## src/rtl/silife_max7219.sv

```systemverilog
// silife_max7219: serialises life-matrix rows as SPI frames to a daisy-chain of MAX7219 drivers
// Ports:
//   clk, reset        system clock, asynchronous active-high reset
//   enable            1 = send driver init once, then refresh all rows continuously
//   brightness        MAX7219 intensity, resent at a frame start whenever it changes
//   cells             matrix row addressed by row_select (combinational read)
//   row_select        registered row index to the matrix read port
//   spi_sck/mosi      SPI mode 0, MSB first; spi_cs_n drives MAX7219 LOAD
//   busy              high whenever the sequencer is not idle
//   frame_done        one-cycle pulse after the last row of a frame
module silife_max7219 #(
    parameter int WIDTH   = 8,
    parameter int HEIGHT  = 8,
    parameter int CLK_DIV = 4
) (
    input  logic                                        clk,
    input  logic                                        reset,
    input  logic                                        enable,
    input  logic [3:0]                                  brightness,
    input  logic [WIDTH-1:0]                            cells,
    output logic [(HEIGHT > 1 ? $clog2(HEIGHT) : 1)-1:0] row_select,
    output logic                                        spi_sck,
    output logic                                        spi_mosi,
    output logic                                        spi_cs_n,
    output logic                                        busy,
    output logic                                        frame_done
);
    localparam int RW     = HEIGHT > 1 ? $clog2(HEIGHT) : 1;
    localparam int NCHIPS = WIDTH / 8;
    localparam int B      = 16 * NCHIPS;
    localparam int BW     = $clog2(B);
    localparam int CW     = CLK_DIV > 1 ? $clog2(CLK_DIV) : 1;

    typedef enum logic [2:0] {S_IDLE, S_FSTART, S_SELECT, S_LOAD, S_SHIFT, S_TAIL, S_GAP, S_DONE} state_t;
    // What the current transfer carries: one of the five init words, a brightness update, or a row
    typedef enum logic [1:0] {K_INIT, K_BRIGHT, K_ROW} kind_t;

    state_t          state, state_n;
    kind_t           kind;
    logic [2:0]      idx;
    logic [RW-1:0]   row;
    logic [B-1:0]    sr, word;
    logic [BW-1:0]   bitc;
    logic [CW-1:0]   cnt;
    logic            hi, init_done, tick, last_row;
    logic [3:0]      last_br, cfg_addr;
    logic [2:0]      cfg_sel;
    logic [7:0]      cfg_data;

    assign tick       = cnt == CW'(CLK_DIV - 1);
    assign last_row   = kind == K_ROW && row == RW'(HEIGHT - 1);
    assign spi_sck    = state == S_SHIFT && hi;
    assign spi_cs_n   = !(state == S_SHIFT || state == S_TAIL);
    assign spi_mosi   = sr[B-1];
    assign busy       = state != S_IDLE;
    assign frame_done = state == S_DONE;

    // Transfer word; chip NCHIPS-1 sits in the top 16 bits so it is shifted out first
    always_comb begin
        cfg_sel  = kind == K_BRIGHT ? 3'd2 : idx;
        cfg_addr = cfg_sel == 3'd0 ? 4'h9 : cfg_sel == 3'd1 ? 4'hB : cfg_sel == 3'd2 ? 4'hA : cfg_sel == 3'd3 ? 4'hF : 4'hC;
        cfg_data = cfg_sel == 3'd1 ? 8'(HEIGHT - 1) : cfg_sel == 3'd2 ? {4'h0, brightness} : cfg_sel == 3'd4 ? 8'h01 : 8'h00;
        word     = '0;
        for (int k = 0; k < NCHIPS; k++)
            word[16*k +: 16] = kind == K_ROW ? {4'h0, 4'(row_select) + 4'd1, cells[8*k +: 8]} : {4'h0, cfg_addr, cfg_data};
    end

    // Enable is honoured only between transfers, so a started word always completes with its gap
    always_comb begin
        state_n = state;
        case (state)
            S_IDLE:   if (enable) state_n = init_done ? S_FSTART : S_LOAD;
            S_FSTART: state_n = !enable ? S_IDLE : brightness != last_br ? S_LOAD : S_SELECT;
            S_SELECT: state_n = enable ? S_LOAD : S_IDLE;
            S_LOAD:   state_n = enable ? S_SHIFT : S_IDLE;
            S_SHIFT:  if (tick && hi && bitc == BW'(B - 1)) state_n = S_TAIL;
            S_TAIL:   if (tick) state_n = S_GAP;
            S_GAP:    if (tick) state_n = last_row ? S_DONE : !enable ? S_IDLE : kind != K_INIT ? S_SELECT : idx == 3'd4 ? S_FSTART : S_LOAD;
            S_DONE:   state_n = enable ? S_FSTART : S_IDLE;
            default:  state_n = S_IDLE;
        endcase
    end

    always_ff @(posedge clk or posedge reset) begin
        if (reset) begin
            state      <= S_IDLE;
            kind       <= K_INIT;
            idx        <= '0;
            row        <= '0;
            row_select <= '0;
            sr         <= '0;
            bitc       <= '0;
            cnt        <= '0;
            hi         <= 1'b0;
            init_done  <= 1'b0;
            last_br    <= '0;
        end else begin
            state <= state_n;
            // cnt times one SCK half-period; restarts on every phase or state change
            cnt <= (tick || state_n != state) ? '0 : cnt + 1'b1;
            if (state == S_IDLE && state_n == S_LOAD) begin
                kind <= K_INIT;
                idx  <= '0;
            end
            if (state == S_FSTART) begin
                row  <= '0;
                kind <= K_BRIGHT;
            end
            if (state == S_SELECT) begin
                row_select <= row;
                kind       <= K_ROW;
            end
            if (state == S_LOAD && state_n == S_SHIFT) begin
                sr   <= word;
                bitc <= '0;
                hi   <= 1'b0;
                if (kind == K_BRIGHT || (kind == K_INIT && idx == 3'd2)) last_br <= brightness;
            end
            // Data advances on the falling SCK edge so it is stable around the next rising edge
            if (state == S_SHIFT && tick) begin
                hi <= !hi;
                if (hi) begin
                    sr   <= sr << 1;
                    bitc <= bitc + 1'b1;
                end
            end
            if (state == S_GAP && state_n == S_LOAD) idx <= idx + 3'd1;
            if (state == S_GAP && state_n == S_SELECT && kind == K_ROW) row <= row + 1'b1;
            if (state == S_GAP && tick && kind == K_INIT && idx == 3'd4) init_done <= 1'b1;
        end
    end
endmodule

```

## config.mk

```make
export PLATFORM = asap7
export DESIGN_NAME = silife_max7219
export DESIGN_NICKNAME = d
export VERILOG_FILES = /design/src/rtl/silife_max7219.sv
export SDC_FILE = /design/constraint.sdc
export NUM_CORES = 1
export LEC_CHECK = 0
export BUFFER_PORTS_ARGS = -buffer_cell BUFx4_ASAP7_75t_R
export CORE_MARGIN = 1.2
export CORE_UTILIZATION = 55
export CORNER = WC
export CTS_BUF_LIST = BUFx2_ASAP7_75t_R BUFx4_ASAP7_75t_R BUFx8_ASAP7_75t_R
export CTS_CLUSTER_SIZE = 20
export DETAILED_ROUTE_END_ITERATION = 7
export PLACE_DENSITY = 0.72
export SETUP_SLACK_MARGIN = 10.0
export SYNTH_ARGS = -nofsm -noshare
export SYNTH_HDL_FRONTEND = slang
export SYNTH_SLANG_ARGS = --single-unit
export TNS_END_PERCENT = 20
```

## constraint.sdc

```tcl
# times in ps, capacitances in fF
create_clock -name clk -period 600 [get_ports clk]
set_input_delay 0 -clock clk [delete_from_list [all_inputs] [get_ports clk]]
set_output_delay 0 -clock clk [all_outputs]
set_load 1 [all_outputs]
```

# After elaboration in Yosys (flattened, before gate mapping)
# Index checks and enable logic that the tools add are counted.
# totals
output_inout_bits	8
input_bits	15
regBits	42
word_cells	108
# classes
mux	40
add_sub_neg	5
reduce_logical	29
eq_ne	23
# ops
cell	count
$mux 16	3
$mux 3	14
$eq 3x3->1 const B	8
$pmux 3 s8	1
$mux 2	11
$eq 3x2->1 const B	7
$mux 4	5
$logic_and 1x1->1	14
$mux 12	1
$reduce_bool 2->1	4
$add 3x1->3 const B	2
$eq 3x1->1 const B	2
$logic_not 3->1	2
$reduce_bool 3->1	2
$mux 1	5
$add 3x1->4 const B	1
$add 4x1->4 const B	1
$eq 2x2->1 const B	2
$eq 4x4->1 const B	1
$ne 4x4->1	1
$logic_or 1x1->1	3
$ne 3x3->1	1
$add 2x1->2 const B	1
$eq 2x1->1 const B	1
other kinds (3)	4

# Logic depth before layout (Yosys ltp)
# Gate-level depths: netlist of run 1.
# logic_depth
word_depth	12
depth_mapped	8
ltp_nobuf	6

# Worst setup path after synthesis of run 1
# No wires, ideal clock.
# synth_path
kind	flip-flop to flip-flop
startpoint	register cnt[0]
endpoint	register cnt[1]
path_buffers	2
path_stages_with_launch	9
arrival_time_ps	427.2
t_required_ps	564.0
setup_time_ps	36.0
slack_ps	136.9
period_less_slack_ps	463.1
path_cell_list	DFFASRHQNx1 > OR2x2 > OR5x1 > BUFx6f > OAI21x1 > AO221x1 > BUFx6f > XNOR2x1 > AND4x2
# synth_via
elab_chain_len	8
elab_cells_between_ends	11
classes_between	add/sub (1); eq/ne (2); mux (5); reduce/logical (3)
# synth_lines
item	line_no	text
start: declaration	44	logic [CW-1:0] cnt;
start signal: assignment	100	cnt <= (tick || state_n != state) ? '0 : cnt + 1'b1;
$eq 2x2->1 *	50	assign tick = cnt == CW'(CLK_DIV - 1);
$logic_and 1x1->1 (2 in series)	76	S_SHIFT: if (tick && hi && bitc == BW'(B - 1)) state_n = S_TAIL;
$mux 3	76	
$pmux 3 s8 *	71	case (state)
net state_n[0]	38	state_t state, state_n;
$ne 3x3->1 *	100	
$logic_or 1x1->1 *	100	
$mux 2 *	100	
# Mark *: on every way through the listed nets, which the timed path passes. The rest lies on a longest branch.
# A chain may end at the register's enable or synchronous reset.

# Final worst setup path of run 1
# layout_path
startpoint	register state[1]
endpoint	register sr[9]
# layout_via
elab_chain_len	7
elab_cells_between_ends	19
classes_between	eq/ne (8); mux (8); reduce/logical (3)
# layout_lines
item	line_no	text
start: declaration	38	
start signal: assignment	98	state <= state_n;
$eq 3x3->1 (tied with other cells)	71	
$pmux 3 s8	71	
$eq 3x3->1	113	if (state == S_LOAD && state_n == S_SHIFT) begin
$logic_and 1x1->1	113	
$mux 16	113	
$mux 16	122	if (hi) begin
$mux 16 *	120	if (state == S_SHIFT && tick) begin
end signal: assignment	114	sr <= word;
end signal: assignment	123	sr <= sr << 1;
end: declaration	42	logic [B-1:0] sr, word;
# Every way passes the cells marked *; elsewhere a longest branch is shown, timed or not.

==> flow_summary.ini, run 1 <==
[sta]
fin_ws_ps = 89.58
post-route-period-util = 0.8507
finClkSkew_ps = 9.562
slew_violations = 0
maxSlewHeadroom = 0.5309
fin_crit_ps = 510.4
holdWs_ps = 1.139
grt_setup_unrepaired = no
fmax_mhz = 1959
hold_viol = 0
worst_pin_slew_ps = 150.1
setup_viol = 0
setup_tns_ps = 0

[worst_setup_path]
slowest_delay_ps = 137
start_kind = flip-flop
arrival_ps = 587
cp_data_required_time_ps = 677
critPathCaptureType = flip-flop
slowest_stage = DFFASRHQNx1
crit_chain = INVx1 -> OR5x1 -> BUFx2 -> NAND2x1 -> OA21x2 -> OAI21x1
cp_num_buf_inv = 2
cpLargestDelayFamily = simple AND/OR/NAND/NOR gates
path_max_fanout = 15
path_class = flip-flop to flip-flop

[place]
place.port_buffers = 22
placed_area_sq_um = 41.96
routabilityCongestion = 0.5763
hpwlAfterDp_um = 540.2
detailedPlace.worstSlack_ps = 107.3

[final_layout]
postLayoutCellArea_sq_um = 44.18
most-common-layout-cells = 42 x DFFASRHQNx1, 42 x TIEHIx1, 32 x BUFx2, 26 x INVx1, 22 x BUFx4
num-fill-cells = 368
diodes = 0
post-route-util = 0.6919
nNetsFinal = 360
syn_to_final_growth_pct = 19.29
multi_input_area_sq_um = 18.71
seq_area_sq_um = 15.92
drive_above_1_share = 0.2977

[synthesis]
synth_cell_types = 33
ys_seq_area_frac = 0.4299
syn_inst = 262
ys_warn_count = 1
synth_area_per_cell_sq_um = 0.1413
dominantRegCellSynth = DFFASRHQNx1
synth.cell_area_sq_um = 37.03
synth_seq_cells = 42
synthArstFlopShare = 1.000

[drt]
ant_nets = 0
routed_wl_um = 715
vias = 2726
firstDrtPassIters = 3
detail_route.vias_per_cell = 6.748
wl_per_cell_um = 1.770
drc = 0
drt_iter0_markers = 75

[die]
io_pins = 23
core_area_sq_um = 63.85
rows = 29
start_util = 0.5800
die_height_um = 10.61
die_w_um = 10.61
fp.dieArea_sq_um = 112.5

[power]
p_int_w = 0.0001724
p_leak_nw = 433.2
seq_power_share = 0.390
p_clk_frac = 0.108
combPwrFrac = 0.503
switching_share = 0.4046
p_sw_w = 0.0001175
powerDensity_mw_per_mm2 = 6571
max-vdd-ir-drop_v = 0.002083

[global_routing]
grt_usage = 0.08025
grt_pass1_vias = 2571
overflow = 0
grt_pass1_wl_mm = 1.183
grt_max_degree = 23
grt_use_m3 = 0.1652
use_m4 = 0.01804
grt-busiest-layer = M2
gr-usage-m2 = 0.1864

[status]
outcome = complete, no violations

[clock_network]
path_clk_slew_ps = 65
cts_buffers = 5
cts_max_level = 2
clock_latency_ps = 82
cts_buffer_depth = 2
root_buffer = BUFx2
postCtsSetupRepairBufs = 0
numClockSinks = 42
tritoncts = built
cts_resized = 0
hold_buffers = 21

[run]
max-cap-violations = 0

[hold_path]
holdCritPathClass = input pin to asynchronous set/reset pin
routing by layer:
| metal | wire length (um) | share of wire |
|---|---|---|
| M2 | 268 | 0.37 |
| M3 | 367 | 0.51 |
| M4 | 61 | 0.085 |
| M5 | 16 | 0.022 |
| M6 | 0 | 0 |
| M7 | 0 | 0 |
synthesized netlist by cell type (all sizes together), types with 5 or more instances:
cell       number  share of area
DFFASRHQN      42           0.43
INV            27          0.032
AO21           21          0.050
NAND2          18          0.043
OA21           15          0.041
OR3            15          0.035
AND3           14          0.033
BUF            14          0.032
AND2           13          0.031
NOR2           11          0.026
OAI21          10          0.031
AOI21           9          0.028
AO221           8          0.031
XNOR2           7          0.031
AND4            5          0.014
OAI22           5          0.020
path summary, 6_finish.rpt:
check	startpoint	slack [ps]	cells after the start	end
max	state[1]	90	6	sr[9]
min	reset	1	4	hi
max reg2reg	state[1]	90	6	sr[9]
min reg2reg	sr[8]	78	1	sr[9]
max in group asynchronous	reset	439	5	sr[13]
min in group clk	cells[3]	6	4	sr[3]
state kept, by name, indices dropped and copies added, names as in the netlist:
name,flops
bitc,4
cnt,2
hi,1
idx,3
init_done,1
kind,2
last_br,4
row,3
row_select,3
sr,16
state,3
through the flow:
step | total power [W] | cells
after floorplan | 0.0002356 | 303
after global placement | 0.0002561 | 374
after detailed placement | 0.0002576 | 374
after CTS | 0.0002896 | 403
after global routing | 0.0003015 | 404
final | 0.0002903 | 404
final cells by class:
type / instances / area share
Clock buffer: 5 / 0.008251
Clock inverter: 3 / 0.005611
Inverter: 27 / 0.02706
Multi-Input combinational cell: 178 / 0.4234
Sequential cell: 42 / 0.3604
Tap cell: 58 / 0.03828
Tie cell: 42 / 0.04158
Timing Repair Buffer: 49 / 0.09538
power groups by stage:
| stage | Combinational [W] | Clock, W | Sequential [W] |
|---|---|---|---|
| floorplan | 0.000130 | 0 | 0.000106 |
| global placement | 0.000142 | 0 | 0.000114 |
| detailed placement | 0.000143 | 0 | 0.000115 |
| CTS | 0.000145 | 0.0000316 | 0.000113 |
| global route | 0.000153 | 0.0000334 | 0.000115 |
| finish | 0.000146 | 0.0000312 | 0.000113 |
cell families (layout without fill, tap and decap cells):
kind of cell | Yosys count | after routing | synth area share
other | 1 | 42 | 0.001181
buffers and inverters | 41 | 84 | 0.06378
XOR/XNOR | 8 | 8 | 0.03504
flip-flops | 42 | 42 | 0.4299
AO/OA/AOI/OAI | 82 | 82 | 0.2528
AND/OR/NAND/NOR | 88 | 88 | 0.2173
worst min-delay path, cell delays in order:
cell and delay [ps]:
BUFx2 23, BUFx4 37, BUFx2 29, INVx2 54
Note: power is estimated with default switching activity, not from simulation.
==> run 2: changes to the inputs <==
- CORE_ASPECT_RATIO: not set -> 1.5
==> run 2 against run 1 <==
Effect of this change: global-route usage increased by 0.39 points; sequential share of layout area decreased by 0.38 points; worst setup slack improved by 21 ps; count of clock-buffer cells in the layout increased by 1; total power decreased by 0.75%; final area increased by 1.1%; critical path type unchanged; critical path depth decreased by 1; utilization about the same; via count decreased by 0.55%; register-to-register slack improved by 21 ps; first-iteration DRC count decreased by 31%; critical endpoint is now last_br[0]; routed wire length increased by 1.3%.
==> flow_summary.ini, run 2 (synthesis gave the netlist of run 1 again) <==
[status]
outcome = complete, no violations

[final_layout]
diodes = 0
nNetsFinal = 361
syn_to_final_growth_pct = 20.55
most-common-layout-cells = 42 x DFFASRHQNx1, 42 x TIEHIx1, 34 x BUFx2, 26 x INVx1, 22 x BUFx4
largest_reg_flops = 16
largest-register = sr
num-fill-cells = 370
top_regs = sr: 16 flops, bitc: 4 flops, last_br: 4 flops
drive_above_1_share = 0.2997

[sta]
grt_setup_unrepaired = no
setup_viol = 0
hold_viol = 0
fin_crit_ps = 489.8
post-route-period-util = 0.8164
fmax_mhz = 2041
maxSlewHeadroom = 0.4974
worst_pin_slew_ps = 160.8
setup_tns_ps = 0
finClkSkew_ps = 10.34
slew_violations = 0

[die]
die_w_um = 9.099
rows = 36
die_height_um = 12.45
io_pins = 23
start_util = 0.5736
core_area_sq_um = 64.56
fp.dieArea_sq_um = 113.3

[clock_network]
cts_max_level = 2
path_clk_slew_ps = 61
cts_buffer_depth = 2
root_buffer = BUFx2
hold_buffers = 22
cts_resized = 0
tritoncts = built
numClockSinks = 42
clock_latency_ps = 82
cts_buffers = 5
postCtsSetupRepairBufs = 0

[worst_setup_path]
start_kind = flip-flop
rrSetupSlack_ps = 110
r2r-end = last_br[0]
critPathCaptureType = flip-flop
cp_data_required_time_ps = 655
rr_worst_depth = 5
r2r_start = state[0]
setup.worst_path.end = last_br[0]
path_max_fanout = 21
arrival_ps = 545
crit_start = state[0]
path_class = flip-flop to flip-flop

[place]
place.port_buffers = 22
hpwlAfterDp_um = 540.4
routabilityCongestion = 0.5752

[drt]
drc = 0
wl_per_cell_um = 1.728
detail_route.vias_per_cell = 6.470
routed_wl_um = 724
drt_iter0_markers = 52
vias = 2711
ant_nets = 0
firstDrtPassIters = 4

[hold_path]
holdCritPathClass = input pin to asynchronous set/reset pin

[global_routing]
grt_usage = 0.08412
grt_max_degree = 24
grt_pass1_wl_mm = 1.204
grt_pass1_vias = 2556
overflow = 0

[power]
p_leak_nw = 433.7
max-vdd-ir-drop_v = 0.001435
powerDensity_mw_per_mm2 = 6454
power.total_w = 0.0002881

[run]
max-cap-violations = 0
[run 2: cell types whose count changed in the layout (fill, tap and decap cells not counted), sizes merged]
cell	previous run	this run
INV	30	29
BUF	54	56
[run 2: per-layer routing]
layer  vias up  wire (um)  global-route usage  part of all wire
M4          21         46             0.01768             0.064
M2        1516        253              0.1724              0.35
M3         130        400              0.1889              0.55
M7           -          0                   0                 0
M5           0         24             0.02648             0.033
M6           0          0                   0                 0
M1        1044          -                   -                 -
[run 2: where the power goes]
group | leakage, nW | total [W] | internal, W | switching, W
logic | 333 | 0.000147 | 0.0000757 | 0.0000709
registers | 92.1 | 0.000111 | 0.0000878 | 0.0000232
clock network | 8.13 | 0.0000300 | 0.00000924 | 0.0000208
[run 2: worst min-delay path by stage]
stage | end | slack, ps | start
finish | hi | 8 | reset
global route | last_br[1] | 6 | brightness[1]
CTS | sr[3] | 1 | cells[3]
detailed placement | last_br[1] | 56 | brightness[1]
global placement | last_br[1] | 55 | brightness[1]
floorplan | last_br[0] | 15 | brightness[0]
[run 2: worst max-delay path: stages, from the launching register on]
cell	delay [ps]
DFFASRHQNx1	99
BUFx2	81
NOR2x1	56
AND3x1	72
NAND3x1	88
OA21x2	57
[run 2: layout make-up]
cell class	instances	area, sq um	area share
clock buffer	6	0.4374	0.009798
sequential	42	15.92	0.3566
clock inverter	2	0.1604	0.003592
multi-input combinational	178	18.71	0.4190
tie	42	1.837	0.04115
tap	72	2.100	0.04703
inverter	27	1.196	0.02678
timing repair buffer	50	4.287	0.09602
[run 2: metrics by stage]
step           hold slack (ps)  worst slack [ps]    util  std cells  cell area, sq um
3_5_place_dp             55.77             116.7  0.6563        388             42.37
4_1_cts                  1.307             113.8  0.6904        418             44.57
5_1_grt                  6.194             94.57  0.6915        419             44.64
3_3_place_gp             55.19             120.8  0.6563        388             42.37
2_1_floorplan            14.85             136.9       -        303             38.83
6_report                 7.823             110.2  0.6915        419             44.64
